==> config.mk <==
export PLATFORM = asap7
export DESIGN_NAME = half_subtractor_flat
export DESIGN_NICKNAME = d
export VERILOG_FILES = /design/src/rtl/half_subtractor_if.sv /design/src/rtl/half_subtractor.sv /design/src/flat_wrapper.sv
export SDC_FILE = /design/constraint.sdc
export NUM_CORES = 1
export LEC_CHECK = 0
export BUFFER_PORTS_ARGS = -buffer_cell BUFx2_ASAP7_75t_R
export CAP_MARGIN = 20
export CORE_AREA = 2 2 6.1 6.3
export CORNER = WC
export CTS_CLUSTER_DIAMETER = 10
export DETAILED_ROUTE_END_ITERATION = 12
export DIE_AREA = 0 0 8.1 8.3
export PLACE_DENSITY_LB_ADDON = 0.1
export SYNTH_ARGS = -nofsm -noshare
export SYNTH_HDL_FRONTEND = slang
export SYNTH_SLANG_ARGS = --single-unit
==> constraint.sdc <==
# times in ps, capacitances in fF
create_clock -name clk -period 360 [get_ports clk]
set_clock_uncertainty 20 [all_clocks]
set_input_delay 36 -clock clk [delete_from_list [all_inputs] [get_ports clk]]
set_output_delay 36 -clock clk [all_outputs]
set_load 1 [all_outputs]
==> src/rtl/half_subtractor_if.sv <==
// half_subtractor_if: operand/result bundle for half_subtractor; borr_cnt exists only with HALF_SUB_CNT_EN
interface half_subtractor_if #(
  parameter int WIDTH = 1,
  parameter int CNT_W = 16
);
  logic [WIDTH-1:0] a, b, diff, borr, diff_q, borr_q;
  logic in_valid, out_valid, any_borr_q;
`ifdef HALF_SUB_CNT_EN
  logic [CNT_W-1:0] borr_cnt;
  modport master(output a, b, in_valid, input diff, borr, diff_q, borr_q, out_valid, any_borr_q, borr_cnt);
  modport slave(input a, b, in_valid, output diff, borr, diff_q, borr_q, out_valid, any_borr_q, borr_cnt);
`else
  modport master(output a, b, in_valid, input diff, borr, diff_q, borr_q, out_valid, any_borr_q);
  modport slave(input a, b, in_valid, output diff, borr, diff_q, borr_q, out_valid, any_borr_q);
`endif
endinterface

==> src/rtl/half_subtractor.sv <==
// half_subtractor: per-lane a-b difference/borrow, combinational plus 1-cycle registered copy; HALF_SUB_CNT_EN adds a saturating borrow counter
module half_subtractor #(
  parameter int WIDTH = 1,
  parameter int CNT_W = 16
) (
  input logic clk,
  input logic rst,
  half_subtractor_if.slave bus
);
  logic [WIDTH-1:0] diff, borr, diff_d, diff_q, borr_d, borr_q;
  logic out_valid_d, out_valid_q;
  assign diff = bus.a ^ bus.b;
  assign borr = ~bus.a & bus.b;
  assign bus.diff = diff;
  assign bus.borr = borr;
  assign bus.diff_q = diff_q;
  assign bus.borr_q = borr_q;
  assign bus.out_valid = out_valid_q;
  assign bus.any_borr_q = |borr_q;
  // reset clears, valid captures, otherwise data holds and valid drops
  always_comb begin
    diff_d = rst ? '0 : bus.in_valid ? diff : diff_q;
    borr_d = rst ? '0 : bus.in_valid ? borr : borr_q;
    out_valid_d = !rst && bus.in_valid;
  end
  // result register
  always_ff @(posedge clk) begin
    diff_q <= diff_d;
    borr_q <= borr_d;
    out_valid_q <= out_valid_d;
  end
`ifdef HALF_SUB_CNT_EN
  localparam int SW = CNT_W + $clog2(WIDTH + 1) + 1;
  localparam logic [SW-1:0] CNT_MAX = SW'({CNT_W{1'b1}});
  logic [SW-1:0] pop, sum;
  logic [CNT_W-1:0] borr_cnt_d, borr_cnt_q;
  assign bus.borr_cnt = borr_cnt_q;
  // add this cycle's borrow popcount, clamping at all-ones instead of wrapping
  always_comb begin
    pop = '0;
    for (int i = 0; i < WIDTH; i++) pop = pop + SW'(borr[i]);
    sum = SW'(borr_cnt_q) + pop;
    borr_cnt_d = rst ? '0 : !bus.in_valid ? borr_cnt_q : sum > CNT_MAX ? {CNT_W{1'b1}} : sum[CNT_W-1:0];
  end
  // borrow event counter register
  always_ff @(posedge clk) borr_cnt_q <= borr_cnt_d;
`endif
endmodule

==> src/flat_wrapper.sv <==
// flat-port wrapper written by rule: the top's interface ports become plain ports
module half_subtractor_flat 
#(
  parameter int WIDTH = 1,
  parameter int CNT_W = 16
)
  (clk, rst, bus_a, bus_b, bus_in_valid, bus_diff, bus_borr, bus_diff_q, bus_borr_q, bus_out_valid, bus_any_borr_q);
  half_subtractor_if #(.WIDTH(WIDTH), .CNT_W(CNT_W)) bus_i ();
  input logic clk;
  input logic rst;
  input wire logic [$bits(bus_i.a)-1:0] bus_a;
  input wire logic [$bits(bus_i.b)-1:0] bus_b;
  input wire logic [$bits(bus_i.in_valid)-1:0] bus_in_valid;
  output wire logic [$bits(bus_i.diff)-1:0] bus_diff;
  output wire logic [$bits(bus_i.borr)-1:0] bus_borr;
  output wire logic [$bits(bus_i.diff_q)-1:0] bus_diff_q;
  output wire logic [$bits(bus_i.borr_q)-1:0] bus_borr_q;
  output wire logic [$bits(bus_i.out_valid)-1:0] bus_out_valid;
  output wire logic [$bits(bus_i.any_borr_q)-1:0] bus_any_borr_q;
  assign bus_i.a = bus_a;
  assign bus_i.b = bus_b;
  assign bus_i.in_valid = bus_in_valid;
  assign bus_diff = bus_i.diff;
  assign bus_borr = bus_i.borr;
  assign bus_diff_q = bus_i.diff_q;
  assign bus_borr_q = bus_i.borr_q;
  assign bus_out_valid = bus_i.out_valid;
  assign bus_any_borr_q = bus_i.any_borr_q;
  half_subtractor #(.WIDTH(WIDTH), .CNT_W(CNT_W)) u_core (.clk(clk), .rst(rst), .bus(bus_i));
endmodule
**Yosys cells after proc, flatten, opt, wreduce, memory -nomap -nowiden**

Cells that the tools add are included.
W data, S select, Z words.

- Output and inout bits: 6
- Input port bits: 5
- Flip-flop bits (word level): 3
- Word-level logic and storage cells: 8

- Reductions and logical operators: 2
- Bitwise operators: 3

Operators by type and width:

| cell | number |
|---|---|
| $and A1 B1 Y1 | 1 |
| $logic_and A1 B1 Y1 | 1 |
| $logic_not A1 Y1 | 1 |
| $not A1 Y1 | 1 |
| $xor A1 B1 Y1 | 1 |

**Logic depth before layout (Yosys ltp)**

Gate-level depths: netlist (run 1).

- Word-level depth: 2
- Depth in mapped cells: 4
- Depth with buffers taken out: 3

**Worst setup path before layout (run 1)**

No wires, ideal clock.

- Path type: register to register
- Start: register, netlist name u_core.bus.any_borr_q
- End: register u_core.borr_q (netlist: u_core.bus.any_borr_q)
- Arrival time: 160.2 ps
- Slack: 152.9 ps
- Library setup time: 26.8 ps
- Stages on the path, launching flop included: 4
- Path buffers: 1
- Clock period less this slack: 207.1 ps
- Data required time: 313.2 ps
- Path through: DFFHQNx1 -> INVx1 -> OA211x2 -> BUFx6f

RTL lines:

| what | line | RTL |
|---|---|---|
| to (signal assigned) | half_subtractor.sv:29 | `borr_q <= borr_d;` |
| to (decl) | half_subtractor.sv:10 | `logic [WIDTH-1:0] diff, borr, diff_d, diff_q, borr_d, borr_q;` |

**Worst setup path in the final report (run 1)**

- Start: register u_core.borr_q (netlist: u_core.bus.any_borr_q)
- End: output port bus_any_borr_q

RTL lines:

| what | line | RTL |
|---|---|---|
| to (decl) | flat_wrapper.sv:19 | `output wire logic [$bits(bus_i.any_borr_q)-1:0] bus_any_borr_q;` |

No word-level cell between the ends.

==> results of run 1 <==
cell usage after synthesis, drive strengths merged:
master / n / share of area (%)
XOR2: 1 / 7.6
OA21: 2 / 9.7
BUF: 2 / 10
INV: 6 / 13
DFFHQN: 3 / 41
AND2: 2 / 8.3
OA211: 1 / 5.5
AO21: 1 / 4.1
kinds of logic (layout without fill, tap and decap cells):
group	Yosys count	after routing
buf+inv	8	20
compound gates	4	4
flops	3	3
simple gates	2	2
xor+xnor	1	1
flip-flops by register name, indices dropped and copies added, names as in the netlist:
register               cells
u_core.bus.any_borr_q      1
u_core.bus.diff_q          1
u_core.bus.out_valid       1
path summary, 6_finish.rpt:
kind                                                      endpoint  depth (start not counted)  slack (ps)
worst max-delay path                                bus_any_borr_q                          2         125
worst max register to register      u_core.bus.diff_q$_SDFFE_PP0P_                          3         169
worst min register to register  u_core.bus.any_borr_q$_SDFFE_PP0P_                          2          98
worst min-delay path                  u_core.bus.out_valid$_DFF_P_                          3           8
through the flow:
| step | instances | setup slack, ps |
|---|---|---|
| finish | 60 | 125 |
| global route | 60 | 115 |
| CTS | 60 | 122 |
| detailed placement | 56 | 158 |
| global placement | 56 | 159 |
| floorplan | 18 | 153 |
area by class of cell:
type | count | area (um^2)
fillers | 89 | 12.4
flip-flops and latches | 3 | 0.875
well taps | 30 | 0.875
multi-input cells | 7 | 0.744
repair buffers | 10 | 0.729
clock buffers | 4 | 0.292
inverters | 6 | 0.277
where the power goes:
part,total (mW),switching [mW],internal (mW)
clock,0.0125,0.00391,0.00862
combinational,0.00434,0.00173,0.00258
sequential,0.00847,0.000122,0.00834
worst min-delay path, delay by kind of cell:
kind,cells,cell delay [ps]
buf+inv,2,31
simple gates,1,29
layer usage:
layer  routed length, um  share of wire, %
M7                     0                 0
M6                     0                 0
M5                     8                16
M4                    11                22
M3                    10                20
M2                    19                38
==> reports/qor.csv, run 1 <==
metric,value,unit
status,"finished, final reports clean",
hold_ws,7.86,ps
worst_pin_slew,33.3,ps
synth_area,2.11,um^2
dieArea,67.2,um^2
ioPinCount,11,
hold_buffers,0,
arrival,179,ps
syn_avg_cell_area,0.117,um^2
drv_cap,0,
insertion_delay,49,ps
firstDrtPassIters,2,
startpoint_type,flop,
placed_area,3.50,um^2
rows,15,
cp-end-kind,output port,
grt_use_m4,1.62,%
grt_usage,1.13,%
synth_comb_area_leader,buffers and inverters,
synth.distinct_cells,10,
tritoncts,built,
utilization,23.4,%
fin_crit,235,ps
drtIter0Drc,8,
ant_nets,0,
slowest_stage,DFFHQNx1,
period_share,65.2,%
antennaDiodeCount,0,
globalRouteOverflowTotal,0,
cp_top_family,flip-flops,
grt_pass1_wl,79,um
use_m3,1.07,%
fmax,4260,MHz
synthAdderAreaFrac,0,%
synth-seq-cells,3,
nets,36,
final.setup.tns,0,ps
critical_path_class,reg -> out,
leakagePower,37.3,nW
max-clock-path-buffers,2,
place_congestion,0.473,
syn_nets,23,
htreeDepth,1,
drive_gt1_share,70.0,%
setup_viol,0,
core,16.2,um^2
grtUsagem2,1.70,%
layout_common_cells,"14 x BUFx2, 5 x INVx1, 3 x DFFHQNx1",
vias,161,
cp_cell_sequence,INVx1 -> BUFx2,
cts_resized,0,
die-width,8.10,um
busiest_layer,M2,
dp_hpwl,45.3,um
yosys_warnings,1,
slew_viol_final,0,
synth_cells,18,
area_delta_synth_final,79.3,%
post-cts-setup-buffers,0,
r2r_start,u_core.bus.diff_q$_SDFFE_PP0P_,
startpoint,u_core.bus.any_borr_q$_SDFFE_PP0P_,
wl_per_cell,0.833,um
critPathBufInv,2,
fp.dieH,8.30,um
ys_seq_area_share,41.4,%
clk_pin_slew,15,ps
io_buffers,10,
cts_buffers,3,
vdd_ir_drop_max,1.10,mV
relSlewSlack,89.6,%
total_power,0.0253,mW
hold_violations,0,
slowest_delay,71,ps
vias_per_cell,2.68,
synth_compound_area_share,19.3,%
grt_max_degree,5,
rsz0062_at_grt,no,
cp.required,304,ps
holdCritPathClass,in -> reg,
yosys.area_share.simple,8.28,%
critPathMaxFanout,3,
wirelength,50,um
start_util,13.1,%
route.detailed.drc,0,
final_common_cell,BUFx2,
synth-xor-area-share,7.59,%
fin_area,3.79,um^2
clkSinkCount,3,
p_per_area,6680,nW/um^2
hold_start,rst,
grt_pass1_vias,162,
cts_root_buf,BUFx2,
No activity file was read; power rests on OpenSTA's default activity.
==> inputs of run 2 (changes only) <==
--- a/config.mk
+++ b/config.mk
@@ -5,6 +5,7 @@
 export SDC_FILE = /design/constraint.sdc
 export NUM_CORES = 1
 export LEC_CHECK = 0
+export ABC_AREA = 1
 export BUFFER_PORTS_ARGS = -buffer_cell BUFx2_ASAP7_75t_R
 export CAP_MARGIN = 20
 export CORE_AREA = 2 2 6.1 6.3
==> constraint.sdc (replaced) <==
# times in ps, capacitances in fF
create_clock -name clk -period 220 [get_ports clk]
set_clock_uncertainty 20 [all_clocks]
set_input_delay 22 -clock clk [delete_from_list [all_inputs] [get_ports clk]]
set_output_delay 22 -clock clk [all_outputs]
set_load 1 [all_outputs]
==> run 2 against run 1 <==
Effect of this change: highest routed layer unchanged; via count increased by 17%; clock power is 62% higher; first-iteration DRC count shrank 100%; register-to-register slack got worse by 150 ps; power up 72%; worst hold slack worse by 3.7 ps; sequential share of layout area fell by 3.2 points; synthesized area grew 2.7%; non-clock buffer count up 5.
==> reports/qor.csv, run 2 <==
metric,value,unit
status,"finished, final reports clean",
ant_nets,0,
r2r-end,u_core.bus.any_borr_q$_SDFFE_PP0P_,
tritoncts,built,
syn_nets,23,
rows,15,
cts_buffers,3,
nFillCells,92,
hold_path_end,u_core.bus.diff_q$_SDFFE_PP0P_,
pwr-share-clk,46.6,%
syn_avg_cell_area,0.121,um^2
utilization,27.2,%
vdd_ir_drop_max,1.89,mV
synth_cells,18,
whs_path_depth,3,
reg2regPathDepth,4,
fmax,4640,MHz
p_comb_share,21.3,%
antennaDiodeCount,0,
wirelength,55,um
yosysMostFrequentCell,INVx2,
area_delta_synth_final,103,%
place_congestion,0.474,
dieArea,67.2,um^2
fp.dieH,8.30,um
fin_crit,216,ps
drtIter0Drc,0,
drive_gt1_share,72.2,%
core,16.2,um^2
firstDrtPassIters,1,
startpoint,u_core.bus.any_borr_q$_SDFFE_PP0P_,
relSlewSlack,85.0,%
hold_ws,4.18,ps
synth.distinct_cells,9,
synthArstFlopShare,0,%
cp-end-kind,output port,
p_int,0.0328,mW
total_power,0.0436,mW
synth_area,2.17,um^2
max-clock-path-buffers,2,
ys_seq_area_share,40.3,%
synth_top_area_cell,DFFHQNx1,
r2r_start,u_core.bus.any_borr_q$_SDFFE_PP0P_,
arrival,174,ps
netlist.area_leader.share,40.3,%
grt_usage,1.17,%
rsz0062_at_grt,yes,
vias_per_cell,2.86,
grt_max_degree,6,
synth-seq-cells,3,
holdCritPathClass,in -> reg,
cts_root_buf,BUFx2,
yosys_warnings,1,
critPathMaxFanout,3,
worst_pin_slew,48.1,ps
swShare,24.7,%
synthTopCellsByArea,"DFFHQNx1 40%, AOI21x1 11%, INVx2 11%",
ioPinCount,11,
final_common_cell,BUFx2,
io_buffers,10,
r2r_slack,19,ps
p_sw,0.0108,mW
leakagePower,46.3,nW
synth_top_cells_by_count,"4 x INVx2, 3 x DFFHQNx1, 3 x INVx1",
startpoint_type,flop,
clk_pin_slew,14,ps
vias,189,
seqPwrFrac,32.1,%
route.detailed.drc,0,
die-width,8.10,um
final.setup.tns,0,ps
htreeDepth,1,
nets,42,
drv_cap,0,
start_util,13.4,%
dp_hpwl,47.2,um
globalRouteOverflowTotal,0,
period_share,98.0,%
wl_per_cell,0.833,um
layout_common_cells,"16 x BUFx2, 4 x INVx2, 3 x INVx1, 3 x BUFx3, 3 x DFFHQNx1",
insertion_delay,49,ps
slew_viol_final,0,
critical_path_class,reg -> out,
p_per_area,9910,nW/um^2
hold_start,bus_a,
setup_viol,0,
grt_pass1_wl,90,um
clkSinkCount,3,
synthFlopType,DFFHQNx1,
hold_violations,0,
cp.required,178,ps
grt_pass1_vias,202,
[run 2: changes by cell type in the layout (fill, tap and decap cells not counted)]
cell     change
AOI21x1      +2
OA211x2      -1
INVx2        +3
INVx1        -2
OA21x2       -2
XNOR2x2      +1
AND2x2       -1
XOR2x2       -1
BUFx3        +3
AO21x1       -1
BUFx2        +2
NOR2x2       +1
OAI21x1      +2
[run 2: cell type report]
cell class                      count  area, um^2  share of cell area, %
Inverter                            7       0.365                   8.28
Tap cell                           30       0.875                   19.9
Sequential cell                     3       0.875                   19.9
Timing Repair Buffer               15        1.14                   25.8
Clock buffer                        4       0.292                   6.62
Multi-Input combinational cell      7       0.860                   19.5
[run 2: metrics by stage]
step / instances / worst slack [ps] / area [um^2]
global placement: 57 / 27.5 / 3.70
global route: 66 / -3.21 / 4.40
CTS: 66 / 1.15 / 4.36
finish: 66 / 4.32 / 4.40
floorplan: 18 / 38.8 / 2.17
detailed placement: 57 / 27.4 / 3.70
[run 2: what timing repair did]
action / CTS / global route
resized for setup: 0 / 3
hold buffers: 3 / 0
hold endpoints to repair: 2 / 0
endpoints found under the setup margin: 3 / 3
setup buffers: 2 / 0
[run 2: cell families (layout without fill, tap and decap cells)]
group / count (synthesis) / in the layout / share of synthesized area (%)
flops: 3 / 3 / 40.3
buf+inv: 8 / 26 / 20.1
compound gates: 4 / 4 / 21.5
simple gates: 2 / 2 / 10.7
xor+xnor: 1 / 1 / 7.38
[run 2: worst max-delay path: stages (launching register included)]
cell	delay, ps
DFFHQNx1	77
INVx2	20
BUFx3	28
[run 2: power groups by stage]
| stage | Sequential, mW | Clock, mW | Combinational, mW |
|---|---|---|---|
| 2_1_floorplan | 0.0142 | 0 | 0.00422 |
| 3_3_place_gp | 0.0143 | 0 | 0.00790 |
| 3_5_place_dp | 0.0143 | 0 | 0.00790 |
| 4_1_cts | 0.0140 | 0.0205 | 0.00922 |
| 5_1_grt | 0.0140 | 0.0217 | 0.00999 |
| 6_report | 0.0140 | 0.0203 | 0.00930 |
[run 2: how the worst max path moves through the flow]
stage	endpoint	slack, ps
floorplan	u_core.bus.any_borr_q$_SDFFE_PP0P_	39
global placement	bus_diff	27
detailed placement	bus_diff	27
CTS	bus_any_borr_q	1
global route	bus_any_borr_q	-3
finish	bus_any_borr_q	4
[run 2: routing by layer]
layer  vias to the layer above  routed length (um)  GRT usage [%]
M7                           -                   0              0
M3                          13                  20           1.81
M1                          85                   -              -
M2                          81                  16           1.45
M5                           0                  11           1.99
M6                           0                   0              0
M4                          10                   6          0.780
